File: src/rtl/axi_lite_regfile_if.sv
// AXI4-Lite bus bundle for the register file: five channels, master and slave views.
interface axi_lite_regfile_if #(
  parameter int unsigned ADDR_WIDTH = 32,
  parameter int unsigned DATA_WIDTH = 32
);
  logic [ADDR_WIDTH-1:0]   AWADDR;
  logic                    AWVALID;
  logic                    AWREADY;
  logic [DATA_WIDTH-1:0]   WDATA;
  logic [DATA_WIDTH/8-1:0] WSTRB;
  logic                    WVALID;
  logic                    WREADY;
  logic [1:0]              BRESP;
  logic                    BVALID;
  logic                    BREADY;
  logic [ADDR_WIDTH-1:0]   ARADDR;
  logic                    ARVALID;
  logic                    ARREADY;
  logic [DATA_WIDTH-1:0]   RDATA;
  logic [1:0]              RRESP;
  logic                    RVALID;
  logic                    RREADY;

  modport master (
    output AWADDR, AWVALID, WDATA, WSTRB, WVALID, BREADY, ARADDR, ARVALID, RREADY,
    input  AWREADY, WREADY, BRESP, BVALID, ARREADY, RDATA, RRESP, RVALID
  );

  modport slave (
    input  AWADDR, AWVALID, WDATA, WSTRB, WVALID, BREADY, ARADDR, ARVALID, RREADY,
    output AWREADY, WREADY, BRESP, BVALID, ARREADY, RDATA, RRESP, RVALID
  );
endinterface

File: src/rtl/axi_lite_regfile.sv
// AXI4-Lite slave register file. Independent read and write FSMs, byte strobes,
// DECERR for out-of-range indices, SLVERR on writes into the read-only top window.
module axi_lite_regfile #(
  parameter int unsigned           ADDR_WIDTH = 32,
  parameter int unsigned           DATA_WIDTH = 32,
  parameter int unsigned           NUM_REGS   = 32,
  parameter int unsigned           RO_BASE    = NUM_REGS,
  parameter logic [DATA_WIDTH-1:0] RESET_VAL  = '0
) (
  input  logic              ACLK,
  input  logic              ARESET,
  axi_lite_regfile_if.slave bus
);

  localparam int unsigned StrbW   = DATA_WIDTH / 8;
  localparam int unsigned OffsW   = $clog2(StrbW);
  localparam int unsigned IdxW    = ADDR_WIDTH - OffsW;
  localparam int unsigned RegIdxW = (NUM_REGS > 1) ? $clog2(NUM_REGS) : 1;
  // Index comparisons are done one bit wider than the address so NUM_REGS = 2^IdxW fits.
  localparam logic [ADDR_WIDTH:0] NumRegsW = (ADDR_WIDTH + 1)'(NUM_REGS);
  localparam logic [ADDR_WIDTH:0] RoBaseW  = (ADDR_WIDTH + 1)'(RO_BASE);

  localparam logic [1:0] RespOkay   = 2'b00;
  localparam logic [1:0] RespSlverr = 2'b10;
  localparam logic [1:0] RespDecerr = 2'b11;

  typedef enum logic {WCollect, WResp} w_state_e;
  typedef enum logic {RIdle, RData} r_state_e;

  logic [DATA_WIDTH-1:0] regs_q [NUM_REGS];

  w_state_e              w_state_q;
  logic                  aw_held_q, w_held_q;
  logic [IdxW-1:0]       aw_idx_q;
  logic [DATA_WIDTH-1:0] w_data_q;
  logic [StrbW-1:0]      w_strb_q;
  logic                  bvalid_q;
  logic [1:0]            bresp_q;

  r_state_e              r_state_q;
  logic                  rvalid_q;
  logic [DATA_WIDTH-1:0] rdata_q;
  logic [1:0]            rresp_q;

  logic                  awready, wready, aw_hs, w_hs, commit;
  logic [IdxW-1:0]       c_idx_raw;
  logic [ADDR_WIDTH:0]   c_idx;
  logic [RegIdxW-1:0]    c_sel;
  logic [DATA_WIDTH-1:0] c_data;
  logic [StrbW-1:0]      c_strb;
  logic                  c_wr;
  logic [1:0]            c_resp;

  logic [IdxW-1:0]       r_idx_raw;
  logic [ADDR_WIDTH:0]   r_idx;
  logic                  r_oor;

  // Readies come only from state flops (masked during reset), never from BREADY/RREADY.
  assign awready     = !ARESET && (w_state_q == WCollect) && !aw_held_q;
  assign wready      = !ARESET && (w_state_q == WCollect) && !w_held_q;
  assign bus.AWREADY = awready;
  assign bus.WREADY  = wready;
  assign bus.ARREADY = !ARESET && (r_state_q == RIdle);
  assign bus.BVALID  = bvalid_q;
  assign bus.BRESP   = bresp_q;
  assign bus.RVALID  = rvalid_q;
  assign bus.RDATA   = rdata_q;
  assign bus.RRESP   = rresp_q;

  assign aw_hs  = bus.AWVALID && awready;
  assign w_hs   = bus.WVALID && wready;
  // Commit on the edge where the later of AW/W lands (or both together).
  assign commit = (w_state_q == WCollect) && (aw_held_q || aw_hs) && (w_held_q || w_hs);

  // Commit decode: prefer held values, otherwise take the live bus.
  always_comb begin
    c_idx_raw = aw_held_q ? aw_idx_q : bus.AWADDR[ADDR_WIDTH-1:OffsW];
    c_data    = w_held_q ? w_data_q : bus.WDATA;
    c_strb    = w_held_q ? w_strb_q : bus.WSTRB;
    c_idx     = {1'b0, {OffsW{1'b0}}, c_idx_raw};
    c_sel     = c_idx_raw[RegIdxW-1:0];
    c_wr      = 1'b0;
    if (c_idx >= NumRegsW) begin
      c_resp = RespDecerr;
    end else if (c_idx >= RoBaseW) begin
      c_resp = RespSlverr;
    end else begin
      c_resp = RespOkay;
      c_wr   = 1'b1;
    end
  end

  // Read decode.
  always_comb begin
    r_idx_raw = bus.ARADDR[ADDR_WIDTH-1:OffsW];
    r_idx     = {1'b0, {OffsW{1'b0}}, r_idx_raw};
    r_oor     = (r_idx >= NumRegsW);
  end

  // Write FSM: collect AW/W in either order, commit with strobes, hold B until BREADY.
  always_ff @(posedge ACLK or posedge ARESET) begin
    if (ARESET) begin
      w_state_q <= WCollect;
      aw_held_q <= 1'b0;
      aw_idx_q  <= '0;
      w_held_q  <= 1'b0;
      w_data_q  <= '0;
      w_strb_q  <= '0;
      bvalid_q  <= 1'b0;
      bresp_q   <= RespOkay;
      for (int i = 0; i < NUM_REGS; i++) regs_q[i] <= RESET_VAL;
    end else begin
      unique case (w_state_q)
        WCollect: begin
          if (commit) begin
            for (int k = 0; k < StrbW; k++) begin
              if (c_wr && c_strb[k]) regs_q[c_sel][8*k +: 8] <= c_data[8*k +: 8];
            end
            aw_held_q <= 1'b0;
            w_held_q  <= 1'b0;
            bresp_q   <= c_resp;
            bvalid_q  <= 1'b1;
            w_state_q <= WResp;
          end else begin
            if (aw_hs) begin
              aw_held_q <= 1'b1;
              aw_idx_q  <= bus.AWADDR[ADDR_WIDTH-1:OffsW];
            end
            if (w_hs) begin
              w_held_q <= 1'b1;
              w_data_q <= bus.WDATA;
              w_strb_q <= bus.WSTRB;
            end
          end
        end
        WResp: begin
          if (bus.BREADY) begin
            bvalid_q  <= 1'b0;
            w_state_q <= WCollect;
          end
        end
      endcase
    end
  end

  // Read FSM: register data/response on AR, hold until RREADY. A same-edge commit is
  // not yet visible here, so the read returns the pre-write value.
  always_ff @(posedge ACLK or posedge ARESET) begin
    if (ARESET) begin
      r_state_q <= RIdle;
      rvalid_q  <= 1'b0;
      rdata_q   <= '0;
      rresp_q   <= RespOkay;
    end else begin
      unique case (r_state_q)
        RIdle: begin
          if (bus.ARVALID) begin
            rdata_q   <= r_oor ? '0 : regs_q[r_idx_raw[RegIdxW-1:0]];
            rresp_q   <= r_oor ? RespDecerr : RespOkay;
            rvalid_q  <= 1'b1;
            r_state_q <= RData;
          end
        end
        RData: begin
          if (bus.RREADY) begin
            rvalid_q  <= 1'b0;
            r_state_q <= RIdle;
          end
        end
      endcase
    end
  end

endmodule

File: src/flat_wrapper.sv
// flat-port wrapper written by rule: the top's interface ports become plain ports
module axi_lite_regfile_flat 
#(
  parameter int unsigned           ADDR_WIDTH = 32,
  parameter int unsigned           DATA_WIDTH = 32,
  parameter int unsigned           NUM_REGS   = 32,
  parameter int unsigned           RO_BASE    = NUM_REGS,
  parameter logic [DATA_WIDTH-1:0] RESET_VAL  = '0
)
  (ACLK, ARESET, bus_AWADDR, bus_AWVALID, bus_WDATA, bus_WSTRB, bus_WVALID, bus_BREADY, bus_ARADDR, bus_ARVALID, bus_RREADY, bus_AWREADY, bus_WREADY, bus_BRESP, bus_BVALID, bus_ARREADY, bus_RDATA, bus_RRESP, bus_RVALID);
  axi_lite_regfile_if #(.ADDR_WIDTH(ADDR_WIDTH), .DATA_WIDTH(DATA_WIDTH)) bus_i ();
  input  logic ACLK;
  input  logic ARESET;
  input wire logic [$bits(bus_i.AWADDR)-1:0] bus_AWADDR;
  input wire logic [$bits(bus_i.AWVALID)-1:0] bus_AWVALID;
  input wire logic [$bits(bus_i.WDATA)-1:0] bus_WDATA;
  input wire logic [$bits(bus_i.WSTRB)-1:0] bus_WSTRB;
  input wire logic [$bits(bus_i.WVALID)-1:0] bus_WVALID;
  input wire logic [$bits(bus_i.BREADY)-1:0] bus_BREADY;
  input wire logic [$bits(bus_i.ARADDR)-1:0] bus_ARADDR;
  input wire logic [$bits(bus_i.ARVALID)-1:0] bus_ARVALID;
  input wire logic [$bits(bus_i.RREADY)-1:0] bus_RREADY;
  output wire logic [$bits(bus_i.AWREADY)-1:0] bus_AWREADY;
  output wire logic [$bits(bus_i.WREADY)-1:0] bus_WREADY;
  output wire logic [$bits(bus_i.BRESP)-1:0] bus_BRESP;
  output wire logic [$bits(bus_i.BVALID)-1:0] bus_BVALID;
  output wire logic [$bits(bus_i.ARREADY)-1:0] bus_ARREADY;
  output wire logic [$bits(bus_i.RDATA)-1:0] bus_RDATA;
  output wire logic [$bits(bus_i.RRESP)-1:0] bus_RRESP;
  output wire logic [$bits(bus_i.RVALID)-1:0] bus_RVALID;
  assign bus_i.AWADDR = bus_AWADDR;
  assign bus_i.AWVALID = bus_AWVALID;
  assign bus_i.WDATA = bus_WDATA;
  assign bus_i.WSTRB = bus_WSTRB;
  assign bus_i.WVALID = bus_WVALID;
  assign bus_i.BREADY = bus_BREADY;
  assign bus_i.ARADDR = bus_ARADDR;
  assign bus_i.ARVALID = bus_ARVALID;
  assign bus_i.RREADY = bus_RREADY;
  assign bus_AWREADY = bus_i.AWREADY;
  assign bus_WREADY = bus_i.WREADY;
  assign bus_BRESP = bus_i.BRESP;
  assign bus_BVALID = bus_i.BVALID;
  assign bus_ARREADY = bus_i.ARREADY;
  assign bus_RDATA = bus_i.RDATA;
  assign bus_RRESP = bus_i.RRESP;
  assign bus_RVALID = bus_i.RVALID;
  axi_lite_regfile #(.ADDR_WIDTH(ADDR_WIDTH), .DATA_WIDTH(DATA_WIDTH), .NUM_REGS(NUM_REGS), .RO_BASE(RO_BASE), .RESET_VAL(RESET_VAL)) u_core (.ACLK(ACLK), .ARESET(ARESET), .bus(bus_i));
endmodule
File: config.mk
export PLATFORM = ihp-sg13g2
export DESIGN_NAME = axi_lite_regfile_flat
export DESIGN_NICKNAME = d
export VERILOG_FILES = /design/src/rtl/axi_lite_regfile_if.sv /design/src/rtl/axi_lite_regfile.sv /design/src/flat_wrapper.sv
export SDC_FILE = /design/constraint.sdc
export NUM_CORES = 2
export LEC_CHECK = 0
export ABC_AREA = 1
export BUFFER_PORTS_ARGS = -buffer_cell sg13g2_buf_2
export CORE_ASPECT_RATIO = 0.75
export CORE_MARGIN = 20
export CORE_UTILIZATION = 40
export CTS_BUF_LIST = sg13g2_buf_16
export CTS_CLUSTER_SIZE = 6
export DETAILED_ROUTE_END_ITERATION = 10
export GPL_ROUTABILITY_DRIVEN = 0
export GPL_TIMING_DRIVEN = 0
export SLEW_MARGIN = 25
export SYNTH_ARGS = -nofsm -noshare
export SYNTH_HDL_FRONTEND = slang
export SYNTH_SLANG_ARGS = --single-unit
File: constraint.sdc
create_clock -name ACLK -period 35.9 [get_ports ACLK]
set_clock_uncertainty 0.1 [all_clocks]
set_input_delay 1.795 -clock ACLK [delete_from_list [all_inputs] [get_ports ACLK]]
set_output_delay 1.795 -clock ACLK [all_outputs]
set_load 0.005 [all_outputs]
==> impl_results.md <==
- Status: complete, but fails checks
- Failing checks: fanout limit
- P_leak: 10700 nW
- Ys flop type: dfrbpq_1
- Setup crit start: bus_ARADDR[3]
- Input/output buffers: 138
- Post-Place Setup Slack: 30.83 ns
- Yosys warning total: 1
- Pwr Density: 28.6 nW/um^2
- CP Capture Type: register
- Crit-path max FO: 8
- First-pass GRT wire length: 683000 um
- Worst skew pair latency: 0.47 ns
- Clock root cell: buf_16
- Hold Buf Count CTS: 0
- RR Startpoint: u_core.aw_held_q
- # rows: 124
- Fin area: 138000 um^2
- Main area contributors after synthesis: dfrbpq_1, nand2_1, nand3_1
- Critical path class: input port to register
- Nets: 9613
- Avg Cell Area, Syn: 14.5 um^2
- Reg-to-Reg End: u_core.regs_q[516]
- Vias: 71500
- Router iterations before antenna repair: 6
- Worst setup SP type: input port
- CTS Buf Count: 238
- Die span in x: 672 um
- Routed WL: 524000 um
- Syn_nets: 8366
- HPWL Detailed: 428000 um
- Pin count of the biggest net entering global routing: 17
- Post-CTS sizing: 0
- Final Max Slew Viols: 0
- Reg2Reg Setup Slack: 32.70 ns
- Clk buf depth: 4
- Clock transition at the registers of the reported paths: 0.02 ns
- Max-fanout violation count: 2
- Slew headroom: 0.670
- Post-synthesis register bit count: 1130
- Drt wl/cell: 55.1 um
- Fraction of layout cells with a size suffix above 1: 0.160
- Layout area overhead: 15.5%
- Setup violators final: 0
- Clock sinks: 1130
- Min cycle time layout: 4.90 ns
- Max_cap viols: 0
- Hold crit path type: register to register
- Distinct cells, synth: 29
- R2R cell count: 16
- Initial Util: 0.405
- IR drop worst, VDD: 0.00239 V
- Setup TNS: 0 ns
- Iteration-0 DRC Markers: 9581
- RSZ-0062 raised after global routing: false
- F_max: 204 MHz
- Via/cell ratio: 7.52
- Grt ovf: 0
- Synth Cell Area: 120000 um^2
- Core Util, Final: 0.467
- CTS tree: built
- H-Tree Depth: 5
- DRC violations left: 0
- Io pins: 148
- Detail Route Antenna Nets: 0
- Total Routing Usage GR: 0.189
- Synth top area share: 0.462
- Final worst slack: 31.00 ns
- Final critical-path share of the clock period: 0.137
- Setup Fix Bufs, Post-CTS: 0
- Core area: 296000 um^2
- DIE HEIGHT: 514 um
- CP required: 36.11 ns
- DIE AREA: 345000 um^2
- Arrival time at the worst endpoint: 5.11 ns
- Vias in the first global route: 66600
- Antenna violations before repair: 6
- Dominant cell type by area after synthesis: dfrbpq_1
- Mapped Cells: 8259
- Worst setup path endpoint: u_core.bus.RDATA[10]
- Final hold vios: 0
- Seq/Total Area, Yosys: 0.462
- Cell with the most instances after synthesis: nand2_1
- N_taps: 0
- Post-DP Area: 127000 um^2
- Post-synth top cells: nand2_1, dfrbpq_1, nand3_1
- Tightest Pin Transition: 0.827 ns
==> kinds of logic after synthesis <==
kind of cell | synth area share
AO/OA/AOI/OAI | 0.0219
flip-flops | 0.462
buffers and inverters | 0.124
multiplexers | 0.000303
AND/OR/NAND/NOR | 0.391
==> worst min-delay path by stage <==
stage / startpoint / to / slack [ns] / cells past startpoint
6_report: u_core.regs_q[157] / u_core.regs_q[157] / 0.18 / 2
5_1_grt: u_core.regs_q[736] / u_core.regs_q[736] / 0.19 / 2
3_5_place_dp: u_core.regs_q[13] / u_core.regs_q[13] / 0.18 / 2
2_1_floorplan: u_core.regs_q[665] / u_core.regs_q[665] / 0.16 / 2
4_1_cts: u_core.regs_q[13] / u_core.regs_q[13] / 0.18 / 2
3_3_place_gp: u_core.regs_q[44] / u_core.regs_q[44] / 0.17 / 2
==> report_power, final <==
group / internal [mW] / switching, mW
clock: 0.976 / 0.478
combinational: 0.152 / 0.578
sequential: 1.75 / 0.0114
total: 2.88 / 1.07
==> layout by cell type, fill, tap and decap left out, drive strengths merged <==
master and count:
a21oi 149, a22oi 1, nand3 1028, nor3 38
nor4 5, nand2 2819, mux2 2, antennanp 8
o21ai 139, and3 1, buf 2140, nand2b 333
nor2b 38, nand4 777, nor2 243, nand3b 97
and2 2, inv 566, dfrbpq 1130
==> final cells by class <==
cell class | instances | area (um^2)
timing repair buffer | 1007 | 7560
multi-input combinational | 5672 | 49500
fill | 17700 | 158000
sequential | 1130 | 55400
buffer | 892 | 11800
clock inverter | 1 | 10.9
antenna | 8 | 43.5
clock buffer | 241 | 10900
inverter | 565 | 3100
==> per-stage QoR <==
| step | power [mW] | std cells | hold slack (ns) |
|---|---|---|---|
| floorplan | 2.18 | 8259 | 0.163 |
| global placement | 2.50 | 8397 | 0.173 |
| detailed placement | 2.46 | 9266 | 0.176 |
| CTS | 3.88 | 9508 | 0.183 |
| global route | 3.98 | 9513 | 0.191 |
| finish | 3.96 | 9516 | 0.181 |
==> registers in the layout, summed over array words and instances, names as in the netlist, 4 cells and up <==
register          count
u_core.bus.RDATA     32
u_core.w_data_q      32
u_core.regs_q      1024
u_core.w_strb_q       4
u_core.aw_idx_q      30
==> critical path, cell delays in order <==
cell	delay, ns
buf_1	0.13
buf_2	0.15
buf_1	0.30
buf_2	0.21
buf_1	0.30
buf_2	0.26
buf_1	0.40
buf_2	0.25
buf_1	0.48
nand3_1	0.31
nand3_1	0.12
nand3_1	0.33
nand2_1	0.08
==> layer usage <==
| metal | vias to the layer above | global-route usage | routed length (um) | share of wire |
|---|---|---|---|---|
| Metal5 | - | 0.0409 | 39900 | 0.076 |
| Metal1 | 30400 | - | - | - |
| Metal2 | 33100 | 0.335 | 171000 | 0.33 |
| Metal3 | 6431 | 0.334 | 245000 | 0.47 |
| Metal4 | 1603 | 0.0447 | 68600 | 0.13 |
No activity file was read; power rests on OpenSTA's default activity.
